File: src/rtl/vga_write_buffer_pkg.sv
// rtl/vga_write_buffer_pkg.sv - bus address map, status layout and status packing for the VGA write buffer
package vga_write_buffer_pkg;

    localparam logic [31:0] VGA_ADDR      = 32'h0000_8000;
    localparam logic [31:0] VGA_STAT_ADDR = 32'h0000_8004;

    localparam int STAT_EMPTY   = 0;
    localparam int STAT_FULL    = 1;
    localparam int STAT_OVF     = 2;
    localparam int STAT_CNT_LSB = 8;

    localparam int CTRL_CLR_OVF = 0;
    localparam int CTRL_FLUSH   = 1;

    function automatic logic [31:0] pack_status(input logic [7:0] cnt,
                                                input logic       ovf,
                                                input logic       full,
                                                input logic       empty);
        logic [31:0] s;
        s = '0;
        s[STAT_CNT_LSB +: 8] = cnt;
        s[STAT_OVF]          = ovf;
        s[STAT_FULL]         = full;
        s[STAT_EMPTY]        = empty;
        return s;
    endfunction

endpackage

File: src/rtl/sync_fifo.sv
// rtl/sync_fifo.sv - first-word-fall-through synchronous FIFO with flush
// A push into a full FIFO is accepted only when a pop frees the head slot in the same cycle.
module sync_fifo #(
    parameter  int WIDTH = 32,
    parameter  int DEPTH = 16,
    localparam int AW    = $clog2(DEPTH),
    localparam int CW    = AW + 1
) (
    input  logic             clk,
    input  logic             rst,
    input  logic             flush,
    input  logic             push,
    input  logic [WIDTH-1:0] din,
    input  logic             pop,
    output logic [WIDTH-1:0] dout,
    output logic [CW-1:0]    count,
    output logic             full,
    output logic             empty
);

    logic [WIDTH-1:0] mem_q [DEPTH];
    logic [AW-1:0]    rd_ptr_q, rd_ptr_d;
    logic [AW-1:0]    wr_ptr_q, wr_ptr_d;
    logic [CW-1:0]    count_q, count_d;
    logic             push_ok, pop_ok;

    assign full  = (count_q == CW'(DEPTH));
    assign empty = (count_q == '0);
    assign count = count_q;
    assign dout  = mem_q[rd_ptr_q];

    assign pop_ok  = pop && !empty;
    assign push_ok = push && (!full || pop_ok);

    always_comb begin
        rd_ptr_d = rd_ptr_q;
        wr_ptr_d = wr_ptr_q;
        count_d  = count_q;
        if (flush) begin
            // flush overrides any same-cycle pop; the write side is left untouched
            rd_ptr_d = wr_ptr_q;
            count_d  = '0;
        end else begin
            if (push_ok) wr_ptr_d = wr_ptr_q + AW'(1);
            if (pop_ok)  rd_ptr_d = rd_ptr_q + AW'(1);
            if (push_ok && !pop_ok)      count_d = count_q + CW'(1);
            else if (pop_ok && !push_ok) count_d = count_q - CW'(1);
        end
    end

    always_ff @(posedge clk) begin
        if (rst) begin
            rd_ptr_q <= '0;
            wr_ptr_q <= '0;
            count_q  <= '0;
        end else begin
            rd_ptr_q <= rd_ptr_d;
            wr_ptr_q <= wr_ptr_d;
            count_q  <= count_d;
        end
    end

    always_ff @(posedge clk) begin
        if (push_ok && !flush) mem_q[wr_ptr_q] <= din;
    end

endmodule

File: src/rtl/vga_write_buffer.sv
// rtl/vga_write_buffer.sv - buffers core pixel writes ahead of vga_memory
// Holds the bus address decode, the sticky overflow flag and the status read mux.
module vga_write_buffer
    import vga_write_buffer_pkg::*;
#(
    parameter int          DEPTH     = 16,
    parameter logic [31:0] DATA_ADDR = VGA_ADDR,
    parameter logic [31:0] STAT_ADDR = VGA_STAT_ADDR
) (
    input  logic        clk,
    input  logic        rst,
    input  logic [31:0] bus_addr,
    input  logic [31:0] bus_wdata,
    input  logic        bus_we,
    output logic [31:0] bus_rdata,
    output logic [31:0] out_data,
    output logic        out_valid,
    input  logic        out_ready,
    output logic        overflow
);

    localparam int CW = $clog2(DEPTH) + 1;

    logic          push, ctrl_we, flush, pop;
    logic [CW-1:0] fifo_count;
    logic          fifo_full, fifo_empty;
    logic          overflow_q, overflow_d;

    assign push    = bus_we && (bus_addr == DATA_ADDR);
    assign ctrl_we = bus_we && (bus_addr == STAT_ADDR);
    assign flush   = ctrl_we && bus_wdata[CTRL_FLUSH];
    assign pop     = out_valid && out_ready;

    sync_fifo #(
        .WIDTH (32),
        .DEPTH (DEPTH)
    ) u_fifo (
        .clk   (clk),
        .rst   (rst),
        .flush (flush),
        .push  (push),
        .din   (bus_wdata),
        .pop   (pop),
        .dout  (out_data),
        .count (fifo_count),
        .full  (fifo_full),
        .empty (fifo_empty)
    );

    assign out_valid = !fifo_empty;
    assign overflow  = overflow_q;

    always_comb begin
        overflow_d = overflow_q;
        if (push && fifo_full && !pop)              overflow_d = 1'b1;
        if (ctrl_we && bus_wdata[CTRL_CLR_OVF])     overflow_d = 1'b0;
    end

    always_ff @(posedge clk) begin
        if (rst) overflow_q <= 1'b0;
        else     overflow_q <= overflow_d;
    end

    assign bus_rdata = (bus_addr == STAT_ADDR)
                     ? pack_status(8'(fifo_count), overflow_q, fifo_full, fifo_empty)
                     : 32'h0;

endmodule
File: config.mk
export PLATFORM = asap7
export DESIGN_NAME = vga_write_buffer
export DESIGN_NICKNAME = d
export VERILOG_FILES = /design/src/rtl/vga_write_buffer_pkg.sv /design/src/rtl/sync_fifo.sv /design/src/rtl/vga_write_buffer.sv
export SDC_FILE = /design/constraint.sdc
export NUM_CORES = 1
export LEC_CHECK = 0
export ABC_AREA = 1
export BUFFER_PORTS_ARGS = -buffer_cell BUFx2_ASAP7_75t_R
export CORE_UTILIZATION = 55
export CORNER = WC
export DETAILED_ROUTE_END_ITERATION = 8
export PLACE_DENSITY = 0.75
export SLEW_MARGIN = 20
export SYNTH_ARGS = -nofsm -noshare
export SYNTH_HDL_FRONTEND = slang
export SYNTH_HIERARCHICAL = 1
export SYNTH_MINIMUM_KEEP_SIZE = 0
export SYNTH_SLANG_ARGS = --single-unit
File: constraint.sdc
# times in ps, capacitances in fF
create_clock -name clk -period 660 [get_ports clk]
set_input_delay 33 -clock clk [delete_from_list [all_inputs] [get_ports clk]]
set_output_delay 33 -clock clk [all_outputs]
set_load 3 [all_outputs]
After elaboration in Yosys (flattened, before gate mapping)
Memories as Yosys holds them, arrays and structs flattened. A register that Yosys moved wholly into a read port is not among the register bits.
Index checks and enable logic that the tools add are counted.
{ "op_classes": {"reduce_logical": 25, "eq_ne": 3, "n_addsub": 4, "muxes": 9, "n_bitwise": 1} }
{ "op_table": {"columns": ["operator", "count"], "rows": [
  ["32-bit by 16-bit equality test with 1-bit output (second input constant)", 2],
  ["4-bit two-way mux", 4],
  ["13-bit two-way mux", 1],
  ["1-bit logical AND", 12],
  ["5-bit two-way mux", 2],
  ["4-bit by 1-bit adder with 4-bit output (second input constant)", 2],
  ["1-bit zero test", 6],
  ["5-bit by 1-bit adder with 5-bit output (second input constant)", 1],
  ["5-bit equality test (second input constant)", 1],
  ["5-bit zero test", 1],
  ["5-bit by 1-bit subtractor with 5-bit output (second input constant)", 1],
  ["2-bit nonzero test", 2],
  ["2-bit OR reduction", 2],
  ["1-bit two-way mux", 2],
  ["2-bit AND reduction", 1],
  ["1-bit logical OR", 1],
  ["1-bit inverter", 1]
]} }
{ "totals": {"memories": 1, "reg_bits": 14, "out_inout_bits": 66, "ram_bits": 512, "wordCells": 47, "input_bits": 68} }
{ "memory_table": {"columns": ["name", "words", "word_bits", "rd", "rd_clocked_by_memory_dff", "wr", "line", "rtl"], "rows": [
  ["u_fifo.mem_q", 16, 32, 1, 1, 1, "sync_fifo.sv:21", "logic [WIDTH-1:0] mem_q [DEPTH];"]
]} }

Depth between registers and ports, before layout
Gate-level depths: netlist of run 1.
{ "logic_depth": {"depth_word": 10, "depth_mapped": 17, "ltp_nobuf": 16} }

Cells and area by module
Netlist of run 1, hierarchy kept.
{ "by_module_without_submodules": {"columns": ["mod", "n_inst", "area_per_inst_um2", "cells_each"], "rows": [
  ["sync_fifo", 1, 346.508, 2649],
  ["vga_write_buffer", 1, 8.150, 91]
]} }

Worst setup path after synthesis of run 1
OpenSTA, ideal clock, no wires.
{ "synth_timing": {"path_kind": "reg2reg", "from": "register u_fifo.count_q[2] (netlist: u_fifo/count[2])", "to": "memory u_fifo.mem_q[15][22]", "t_arrival_ps": 573.0, "n_path_buf": 3, "period_less_slack_ps": 601.9, "setup_slack_ps": 58.1, "stages_incl_launch_ff": 14, "setup_time_ps": 28.9, "path_cell_list": "DFFHQNx1 -> NAND2x1 -> NOR2x1 -> AND2x2 -> NOR2x1 -> INVx1 -> AOI21x1 -> NAND2x2 -> OR3x1 -> BUFx6f -> NOR2x2 -> BUFx6f -> BUFx2 -> AO21x1"} }
{ "synth_between": {"elab_chain_len": 9, "word_cells_on_any_way": 11, "classes_between": "1 x eq/ne; 2 x mux; 8 x reduce/logical"} }
{ "synth_rtl": {"columns": ["element", "line", "rtl"], "rows": [
  ["start, declared", "sync_fifo.sv:24", "logic [CW-1:0] count_q, count_d;"],
  ["start signal, assigned", "sync_fifo.sv:59", "count_q <= count_d;"],
  ["5-bit zero test", "sync_fifo.sv:28", "assign empty = (count_q == '0);"],
  ["net fifo_empty", "vga_write_buffer.sv:26", "logic fifo_full, fifo_empty;"],
  ["1-bit zero test", "vga_write_buffer.sv:50", "assign out_valid = !fifo_empty;"],
  ["1-bit logical AND", "vga_write_buffer.sv:32", "assign pop = out_valid && out_ready;"],
  ["net pop", "vga_write_buffer.sv:24", "logic push, ctrl_we, flush, pop;"],
  ["1-bit logical AND", "sync_fifo.sv:32", "assign pop_ok = pop && !empty;"],
  ["1-bit logical OR", "sync_fifo.sv:33", "assign push_ok = push && (!full || pop_ok);"],
  ["1-bit logical AND", "sync_fifo.sv:33", null],
  ["1-bit logical AND", "sync_fifo.sv:64", "if (push_ok && !flush) mem_q[wr_ptr_q] <= din;"],
  ["1-bit two-way mux", "sync_fifo.sv:64", null],
  ["1-bit two-way mux (implied by the code)", "sync_fifo.sv:64", null],
  ["end, declared", "sync_fifo.sv:21", null]
]} }
The timed path passes the listed nets, and every way through them passes these cells.

==> results of run 1 <==
[power by group]
group          switching (µW)  internal [µW]  leakage, µW
clock                     255            299        0.263
combinational             283            182         2.98
sequential               6.00            758         1.76
[sequential cells by signal (all words and copies together), names as in the netlist, named ones only]
| signal | cells |
|---|---|
| overflow | 1 |
| u_fifo/rd_ptr_q | 4 |
| u_fifo/mem_q | 512 |
| u_fifo/wr_ptr_q | 4 |
| u_fifo/count | 5 |
[final cells by class]
type | instances | area (µm²) | share of cell area [%]
Inverter | 40 | 1.98 | 0.528
Sequential cell | 530 | 155 | 41.2
Tie cell | 24 | 1.05 | 0.280
Clock inverter | 7 | 0.627 | 0.167
Timing Repair Buffer | 284 | 24.7 | 6.58
Multi-Input combinational cell | 1874 | 174 | 46.3
Tap cell | 233 | 6.79 | 1.81
Clock buffer | 44 | 11.8 | 3.14
[per-layer routing]
metal  up-vias  wire length (µm)  track usage (%)
M2       13000              2900             29.0
M4         125               845             2.22
M6           0                 0                0
M5           0               108             1.33
M1        9277                 -                -
M7           -                 0                0
M3        1512              3570             23.6
[logic make-up after synthesis]
group	Yosys count
AOI/OAI and AO/OA	1102
and+or+nand+nor	767
DFF	530
buffers and inverters	335
xor gates and xnor gates	3
adders and majority gates	2
other	1
[final timing paths]
check,startpoint,end,slack (ps),depth (start not counted)
hold / removal,bus_wdata[9],u_fifo/mem_q[4][9],3,4
hold reg to reg,u_fifo/rd_ptr_q[3],flop,106,2
setup / recovery,flop,out_data[28],7,7
setup reg to reg,u_fifo/count[0],u_fifo/mem_q[11][23],29,12
[what timing repair did]
item	CTS	global route
hold endpoints to repair	530	6
hold buffers	88	2
pin swaps	0	0
endpoints found under the setup margin	24	40
gates resized for setup	9	21
setup buffers	0	0
[Yosys cell counts (4+ instances only)]
cell type  number
BUFx3          14
NOR2x2         16
AND3x1         25
NAND3x1        10
INVx1          35
AND2x2          7
OR3x1         100
INVx2           4
AO32x1         32
NAND2x2         7
OA21x2         27
BUFx6f         31
BUFx4f          7
AO21x1        852
NAND2x1        40
NOR2x1        554
AOI21x1       185
DFFHQNx1      530
BUFx2         243
[worst max-delay path, cell delays in order, from the launching register on]
cell and delay (ps):
DFFHQNx3 114, BUFx10 82, AO21x1 54, AO21x1 26
AND3x1 40, NOR2x1 17, AO32x1 70, BUFx2 44
[per-stage QoR]
stage	power [µW]	instances	instance area (µm²)
2_1_floorplan	1180	2763	356
4_1_cts	1780	3032	374
3_3_place_gp	1230	2893	355
5_1_grt	1830	3036	376
6_report	1790	3036	376
3_5_place_dp	1240	2893	355
==> summary.txt, run 1 <==
Place
  • Number of buffers added on ports: approximately 110
  • Pre-CTS WS: 46.3 ps
  • Final HPWL DP: 4380 µm
  • GPL Wtd Cong: between 0.5 and 0.6

Drt
  • Routed vias: 23,900
  • Antenna Nets Post-Route: 0
  • Remaining DRCs: 0
  • Vias per Instance: 7.88
  • WL/cell: 2.45 µm
  • WL final: about 7400 µm
  • Number of DRC markers in iteration 0: 675
  • DR pass1 iterations: 4

Floorplan
  • DIE HEIGHT: roughly 27 µm
  • # rows: 93
  • Effective utilization at floorplan: 55.8%
  • Chip Width: 27.4 µm
  • Core area: 636 µm²
  • I/O pin count: 134
  • Die ar.: about 750 µm²

Timing
  • Fin crit period: 653 ps
  • Setup slack after layout: 7.13 ps
  • Final setup vio count: 0
  • Fin. max-slew vios: 0
  • Worst-Margin Slew: 253 ps
  • Setup TNS: 0 ps
  • Final Cycle Share: 98.9%
  • Final hold slack: 2.67 ps
  • Max transition margin: 21.0%
  • Final setup skew: between 15 and 20 ps
  • Final hold violations: 0
  • F_max: 1530 MHz
  • RSZ-0062 raised after global routing: true

Power
  • VDD IR-drop max: ~3000 µV
  • PD cells: 4760 nW/µm²
  • LEAKAGE: 5.01 µW

Run
  • Max cap viols: 0

Setup path
  • Worst Setup End Kind: output pin
  • Kind of start point of the critical path: flop
  • Max FO, Critical Path: 98
  • Required @ worst endpoint: 627 ps
  • CP Class: reg2out
  • WP data arrival: 620 ps

Clock network
  • CTS sink count: 530
  • Clock slew at reported path FFs: 25 ps
  • CTS tree: built
  • Bufs on Longest Clock Path: 3
  • Htree depth: 1
  • Cts bufs inserted: 29
  • Clock latency on the worst-skew pair: 146 ps
  • Clock Tree Root: BUFx8

Synth
  • Compound-Gate Fraction of Synth Area: 29.2%
  • Share of the synthesized area in the top cell type: 43.6%
  • Mapped Avg Cell Area: around 0.13 µm²
  • Mapped Cells: approximately 2,700
  • Syn. warnings: 33
  • Synth area leaders: DFFHQNx1, AO21x1, NOR2x1, AOI21x1, BUFx2
  • Post-synth top area cell: DFFHQNx1
  • Cell Area, Synth: ~350 µm²
  • Post-synthesis adder-cell area fraction: less than 1%
  • Flip-flop and latch count after synthesis: 530
  • Largest family of logic cells by synthesized area: compound AO/OA/AOI/OAI gates
  • Synth cell types: 35
  • Post-synthesis async set-or-reset flop share: 0%
  • Simple-gate area share of the yosys netlist: 19.6%
  • Seq/Total Area, Yosys: 43.6%
  • XOR/XNOR Fraction of Synth Area: 0.136%
  • Synth Flop Type: DFFHQNx1

Global routing
  • Total grt overflow: 0
  • Global-route wire length before repair: 11,600 µm
  • Largest net degree at the start of global routing: just under 100
  • Vias in the first global route: 22,000
  • Global-route usage over all layers: 11.6%

Finish
  • Commonest non-fill, non-tap cell in the layout: AO21x1
  • N_diodes: 0
  • Synth-to-layout area growth: 5.88%
  • Layout Nets: 2,852
  • Share of layout cells above drive strength 1: between 10% and 20%
  • Final core occ: 59.1%
  • Most frequent cells in the layout: AO21x1, NOR2x1, DFFHQNx1
  • Filler instances: 3,264

Hold path
  • Hold Crit Class: in2reg

Run status
  • Status: complete, no violations
No activity file was read; power rests on OpenSTA's default activity.
==> run 2: changes to the inputs <==
Settings changed: ABC_AREA 1 to unset, GPL_TIMING_DRIVEN set to 0, MAX_ROUTING_LAYER set to M5.
==> summary.txt, run 2 <==
Run status
  • Status: complete, no violations

Synth
  • Commonest cells post-synth: DFFHQNx1, NAND2x1, OA21x2
  • Mapped Avg Cell Area: 0.128 µm² (-1.5%)
  • Syn. warnings: 33 (unchanged)
  • Flip-flop and latch count after synthesis: 530 (unchanged)
  • Most common cell in the netlist: DFFHQNx1
  • Synth Flop Type: DFFHQNx1
  • Synth cell types: 34 (-2.9%)
  • Post-synth top area cell: DFFHQNx1
  • Cell Area, Synth: 374 µm² (+5.6%)
  • Synth area leaders: DFFHQNx1, NAND2x1, OA21x2, OA211x2, NOR2x1
  • Post-synthesis async set-or-reset flop share: 0% (unchanged)
  • Seq/Total Area, Yosys: 41.3% (-2.3 points)
  • Share of the synthesized area in the top cell type: 41.3% (-2.3 points)
  • Mapped Cells: 2,935 (+7.1%)

Global routing
  • Vias in the first global route: 24,400 (+11%)
  • Largest net degree at the start of global routing: 24 (-76%)
  • Total grt overflow: 0 (unchanged)
  • Global-route wire length before repair: 14,400 µm (+24%)
  • Global-route usage over all layers: 19.1% (+7.5 points)

Clock network
  • Bufs on Longest Clock Path: 3 (unchanged)
  • Clock Tree Root: BUFx8
  • CTS tree: built
  • Cts bufs inserted: 30 (+3.4%)
  • Clock slew at reported path FFs: 24 ps (about the same)
  • CTS sink count: 530 (unchanged)
  • Clock latency on the worst-skew pair: 149 ps (+2 ps)
  • Htree depth: 1 (unchanged)

Setup path
  • CP Class: reg2out
  • Kind of start point of the critical path: flop
  • Max FO, Critical Path: 10 (-90%)
  • WP buf/inv: 3 (+1)
  • Crit-path leading delay family: buffers and inverters
  • Required @ worst endpoint: 627 ps (about the same)
  • CP most frequent cell: BUFx3
  • Crit-path max cell delay: 102 ps (-11 ps)
  • WP data arrival: 623 ps (+3 ps)
  • Worst Setup End Kind: output pin
  • Worst reg2reg setup slack: 19 ps (-10 ps)
  • Slowest cell on the critical path: DFFHQNx1
  • Worst-path cell chain: BUFx3 -> BUFx3 -> NAND2x1 -> OA211x2 -> OR3x1 -> AND3x1 -> AO21x1 -> BUFx2

Finish
  • Layout Nets: 3,302 (+16%)
  • Largest Register: u_fifo/mem_q
  • Commonest non-fill, non-tap cell in the layout: DFFHQNx1
  • Final core occ: 61.5% (+2.5 points)
  • N_diodes: 0 (unchanged)
  • Design area: 415 µm² (+11%)
  • Most frequent cells in the layout: DFFHQNx1, NAND2x1, BUFx2
  • Cell Count, Final, Fillers Out: 3,497 (+15%)
  • Max reg flops: 512 (unchanged)
  • Synth-to-layout area growth: 10.9%
  • Share of layout cells above drive strength 1: 40.9% (+26 points)

Place
  • Pre-CTS WS: -14.9 ps (-61.1 ps)
  • Final HPWL DP: 7000 µm (+60%)
  • Number of buffers added on ports: 109 (unchanged)
  • Number of cells after detailed placement: 3,308 (+14%)
  • GPL Wtd Cong: 0.712 (+28%)
  • Placed cell area: 390 µm² (+10%)

Timing
  • Setup slack after layout: 4.33 ps (-2.81 ps)
  • Final setup vio count: 0 (unchanged)
  • F_max: 1530 MHz (-0.43%)
  • RSZ-0062 raised after global routing: true
  • Final hold violations: 0 (unchanged)
  • Final Cycle Share: 99.3% (+0.43 points)
  • Setup TNS: 0 ps (unchanged)
  • Fin. max-slew vios: 0 (unchanged)
  • Final setup skew: 15.7 ps (-0.389 ps)
  • Fin crit period: 656 ps (+2.81 ps)
  • Max transition margin: 39.8% (+19 points)
  • Worst-Margin Slew: 193 ps (-60.2 ps)

Floorplan
  • Die ar.: 789 µm² (+5.2%)
  • Chip Width: 28.1 µm (+2.5%)
  • # rows: 96 (+3.2%)
  • I/O pin count: 134 (unchanged)
  • Effective utilization at floorplan: 55.5% (-0.28 points)
  • Core area: 675 µm² (+6.1%)
  • DIE HEIGHT: 28.1 µm (+2.5%)

Drt
  • M4 routed WL: 1280 µm (+52%)
  • M2 WL: 3520 µm (+22%)
  • WL final: 9950 µm (+34%)
  • Routed vias: 27,600 (+15%)
  • Antenna Nets Post-Route: 0 (unchanged)
  • Remaining DRCs: 0 (unchanged)
  • Number of DRC markers in iteration 0: 593 (-12%)
  • WL/cell: 2.84 µm (+16%)
  • DR pass1 iterations: 4 (unchanged)
  • Vias per Instance: 7.89 (+0.10%)
  • Routed wl M3: 4850 µm (+36%)

Hold path
  • Hold Crit Class: in2reg

Power
  • VDD IR-drop max: 1980 µV (-34%)
  • LEAKAGE: 6.35 µW (+27%)
  • PD cells: 3350 nW/µm² (-30%)

Run
  • Max cap viols: 0 (unchanged)
## run 2: per-layer routing
| metal | GRT usage (%) | vias up | part of all wire (%) |
|---|---|---|---|
| M1 | - | 10200 | - |
| M4 | 3.12 | 232 | 13 |
| M5 | 2.57 | 0 | 3.0 |
| M3 | 30.6 | 2111 | 49 |
| M7 | - | - | 0 |
| M2 | 34.7 | 15000 | 35 |
| M6 | - | 0 | 0 |
## run 2: final cells by class
| cell class | instances | area, µm² |
|---|---|---|
| fillers | 3478 | 259 |
| multi-input cells | 1878 | 181 |
| flip-flops and latches | 530 | 155 |
| plain buffers | 277 | 28.9 |
| repair buffers | 245 | 17.9 |
| clock buffers | 49 | 13.4 |
| inverters | 247 | 10.9 |
| well taps | 241 | 7.03 |
| tie cells | 24 | 1.05 |
| clock inverters | 6 | 0.437 |
## run 2: logic make-up after synthesis
logic type,count (synthesis),share of synthesized area (%)
other cells,1,0.0117
xor+xnor,7,0.300
flops,530,41.3
fa+ha+maj,2,0.0896
simple gates,955,22.6
buf+inv,526,10.3
compound gates,914,25.4
## run 2: per-stage QoR
| stage | power [µW] | hold WS (ps) |
|---|---|---|
| after global placement | 806 | 71.8 |
| after CTS | 1390 | 0.00105 |
| final | 1390 | 7.06 |
| after detailed placement | 806 | 72.4 |
| after floorplan | 790 | 26.0 |
| after global routing | 1410 | 0.810 |
## run 2: power by group
group	switching, µW	internal [µW]	total, µW
clock	262	340	602
combinational	23.1	13.7	41.1
sequential	0.000000813	747	749
total	285	1100	1390
## run 2: worst reg2reg max path, stage by stage (launching register included)
cell	delay [ps]
DFFHQNx1	75
BUFx3	40
AND5x2	69
INVx1	31
AND2x2	51
INVx2	28
OR2x2	46
AND2x2	40
MAJx2	42
FAx1	34
AND2x2	40
AO32x1	51
XNOR2x2	45
AND2x2	27
## run 2: final timing paths
path                                     startpoint             endpoint  depth (start not counted)
worst max-delay path                           flop          out_data[0]                          8
worst min-delay path                   bus_wdata[9]   u_fifo/mem_q[6][9]                          4
worst min register to register  u_fifo/mem_q[3][26]  u_fifo/mem_q[3][26]                          2
worst max register to register      u_fifo/count[4]      u_fifo/count[3]                         13
## run 2: repair_timing
action | 4_1_cts | 5_1_grt
setup buffers | 4 | 6
cloned | 0 | 0
hold endpoints to repair | 366 | 2
hold buffers | 124 | 2
gates resized for setup | 34 | 32
setup endpoints to repair | 33 | 61
pin swaps | 0 | 0
==> run 3: changes to the inputs <==
Settings changed: CORE_UTILIZATION 55 to 30, PLACE_DENSITY 0.75 to unset, SETUP_SLACK_MARGIN set to 20.0.
==> summary.txt, run 3 (same netlist as run 2, synthesis figures left out) <==
Global routing
  • Vias in the first global route: 23,600 (-3.3%)
  • Largest net degree at the start of global routing: 25 (+4.2%)
  • Global-route usage over all layers: 11.6% (-7.5 points)
  • Global-route wire length before repair: 15,000 µm (+3.6%)
  • Total grt overflow: 0 (unchanged)

Drt
  • WL final: 10,700 µm (+7.5%)
  • WL/cell: 2.97 µm (+4.5%)
  • Antenna Nets Post-Route: 0 (unchanged)
  • Remaining DRCs: 0 (unchanged)
  • Routed vias: 27,100 (-1.9%)
  • Vias per Instance: 7.52 (-4.6%)
  • Number of DRC markers in iteration 0: 553 (-6.7%)
  • DR pass1 iterations: 4 (unchanged)

Timing
  • Final setup skew: 15.1 ps (-0.573 ps)
  • RSZ-0062 raised after global routing: true
  • F_max: 1580 MHz (+3.6%)
  • Fin. max-slew vios: 0 (unchanged)
  • Max transition margin: 43.9% (+4.2 points)
  • Final hold slack: 6.62 ps (-0.438 ps)
  • Worst-Margin Slew: 179 ps (-13.3 ps)
  • Final setup vio count: 0 (unchanged)
  • Final Cycle Share: 95.9% (-3.4 points)
  • Fin crit period: 633 ps (-22.7 ps)
  • Final hold violations: 0 (unchanged)
  • Setup slack after layout: 27.1 ps (+22.7 ps)

Setup path
  • Worst r2r src: u_fifo/count[4]
  • WP buf/inv: 4 (+1)
  • Worst-path cell chain: BUFx6f -> BUFx10 -> BUFx3 -> OA211x2 -> OR3x1 -> AND3x1 -> AO21x1 -> BUFx2
  • Max FO, Critical Path: 10 (unchanged)
  • Worst reg2reg setup slack: 58 ps (+39 ps)
  • Slowest cell on the critical path: DFFHQNx1
  • Crit-path max cell delay: 81 ps (-21 ps)
  • Crit-path leading delay family: buffers and inverters
  • Worst Setup End Kind: output pin
  • WP data arrival: 600 ps (-23 ps)
  • Critical path depth: 8 (unchanged)
  • Critical Path End: out_data[20]
  • Worst R2R Path Depth: 13 (unchanged)
  • Required @ worst endpoint: 627 ps (about the same)
  • CP Class: reg2out
  • R2R Path End: u_fifo/count[3]
  • Kind of start point of the critical path: flop

Clock network
  • Clock latency on the worst-skew pair: 150 ps (+2 ps)
  • Clock slew at reported path FFs: 26 ps (+2 ps)
  • CTS tree: built
  • Clock Tree Root: BUFx8
  • Htree depth: 1 (unchanged)
  • CTS sink count: 530 (unchanged)
  • Cts bufs inserted: 30 (unchanged)
  • Bufs on Longest Clock Path: 3 (unchanged)

Floorplan
  • Chip Width: 37.3 µm (+33%)
  • I/O pin count: 134 (unchanged)
  • Core area: 1240 µm² (+83%)
  • Die ar.: 1390 µm² (+77%)
  • DIE HEIGHT: 37.3 µm (+33%)
  • # rows: 130 (+35%)
  • Effective utilization at floorplan: 30.2% (-25 points)

Finish
  • Filler instances: 5,865 (+69%)
  • Synth-to-layout area growth: 14.2%
  • Layout Nets: 3,317 (+0.45%)
  • Share of layout cells above drive strength 1: 41.4% (+0.47 points)
  • Most frequent cells in the layout: DFFHQNx1, NAND2x1, BUFx2
  • Max reg flops: 512 (unchanged)
  • N_diodes: 0 (unchanged)
  • Largest Register: u_fifo/mem_q
  • Commonest non-fill, non-tap cell in the layout: DFFHQNx1

Run
  • Max cap viols: 0 (unchanged)

Power
  • PD cells: 3310 nW/µm² (-1.3%)
  • Overall power: 1410 µW (+1.6%)
  • VDD IR-drop max: 2140 µV (+7.9%)
  • LEAKAGE: 6.74 µW (+6.3%)

Run status
  • Status: complete, no violations

Hold path
  • Hold Crit Class: in2reg

Place
  • GPL Wtd Cong: 0.641 (-9.9%)
  • Final HPWL DP: 7440 µm (+6.3%)
  • Number of buffers added on ports: 109 (unchanged)
  • Pre-CTS WS: -13.7 ps (+1.11 ps)
## run 3: final cells by class
| class | count | area [µm²] | area share [%] |
|---|---|---|---|
| buffer | 278 | 35.7 | 8.34 |
| inverter | 247 | 11.0 | 2.57 |
| multi-input combinational | 1878 | 181 | 42.4 |
| sequential | 530 | 155 | 36.1 |
| timing repair buffer | 259 | 20.1 | 4.70 |
| clock buffer | 47 | 13.5 | 3.15 |
| clock inverter | 9 | 1.09 | 0.256 |
| tie | 24 | 1.05 | 0.245 |
| tap | 326 | 9.51 | 2.22 |
## run 3: worst min path at each step
| stage | start | endpoint | cells past startpoint |
|---|---|---|---|
| 4_1_cts | bus_wdata[31] | u_fifo/mem_q[10][31] | 4 |
| 3_3_place_gp | rst | overflow | 2 |
| 3_5_place_dp | rst | overflow | 2 |
| 5_1_grt | bus_wdata[14] | u_fifo/mem_q[14][14] | 4 |
| 6_report | bus_wdata[14] | u_fifo/mem_q[14][14] | 4 |
| 2_1_floorplan | rst | overflow | 1 |
## run 3: per-stage QoR
step	util, %	instance area (µm²)	instances	TNS, ps
2_1_floorplan	-	375	2958	0
3_3_place_gp	31.7	393	3393	-93.8
3_5_place_dp	31.7	393	3393	-124
4_1_cts	34.1	422	3591	0
5_1_grt	34.5	428	3598	0
6_report	34.5	428	3598	0
## run 3: power by group
group | leakage [µW] | switching [µW] | internal (µW)
clock | 0.306 | 277 | 347
sequential | 1.76 | 0.000000869 | 746
combinational | 4.68 | 23.0 | 13.9
total | 6.74 | 300 | 1110
## run 3: per-layer routing
layer  track usage, %  vias up  routed length (µm)
M1                  -    10200                   -
M4               1.96      172                 926
M2               22.4    15200                4550
M3               17.6     1467                5000
M7                  -        -                   0
M6                  -        0                   0
M5               1.14        0                 214
## run 3: tightest hold or removal path: stages
cell and delay [ps]:
BUFx2 24, BUFx2 32, BUFx2 49, AO21x1 40
## run 3: timing repair
action,in CTS,in global routing
endpoints found under the hold margin,448,3
setup buffers,9,4
gates resized for setup,171,106
endpoints found under the setup margin,119,205
hold buffers,131,1
pin swaps,1,5
cloned,3,2
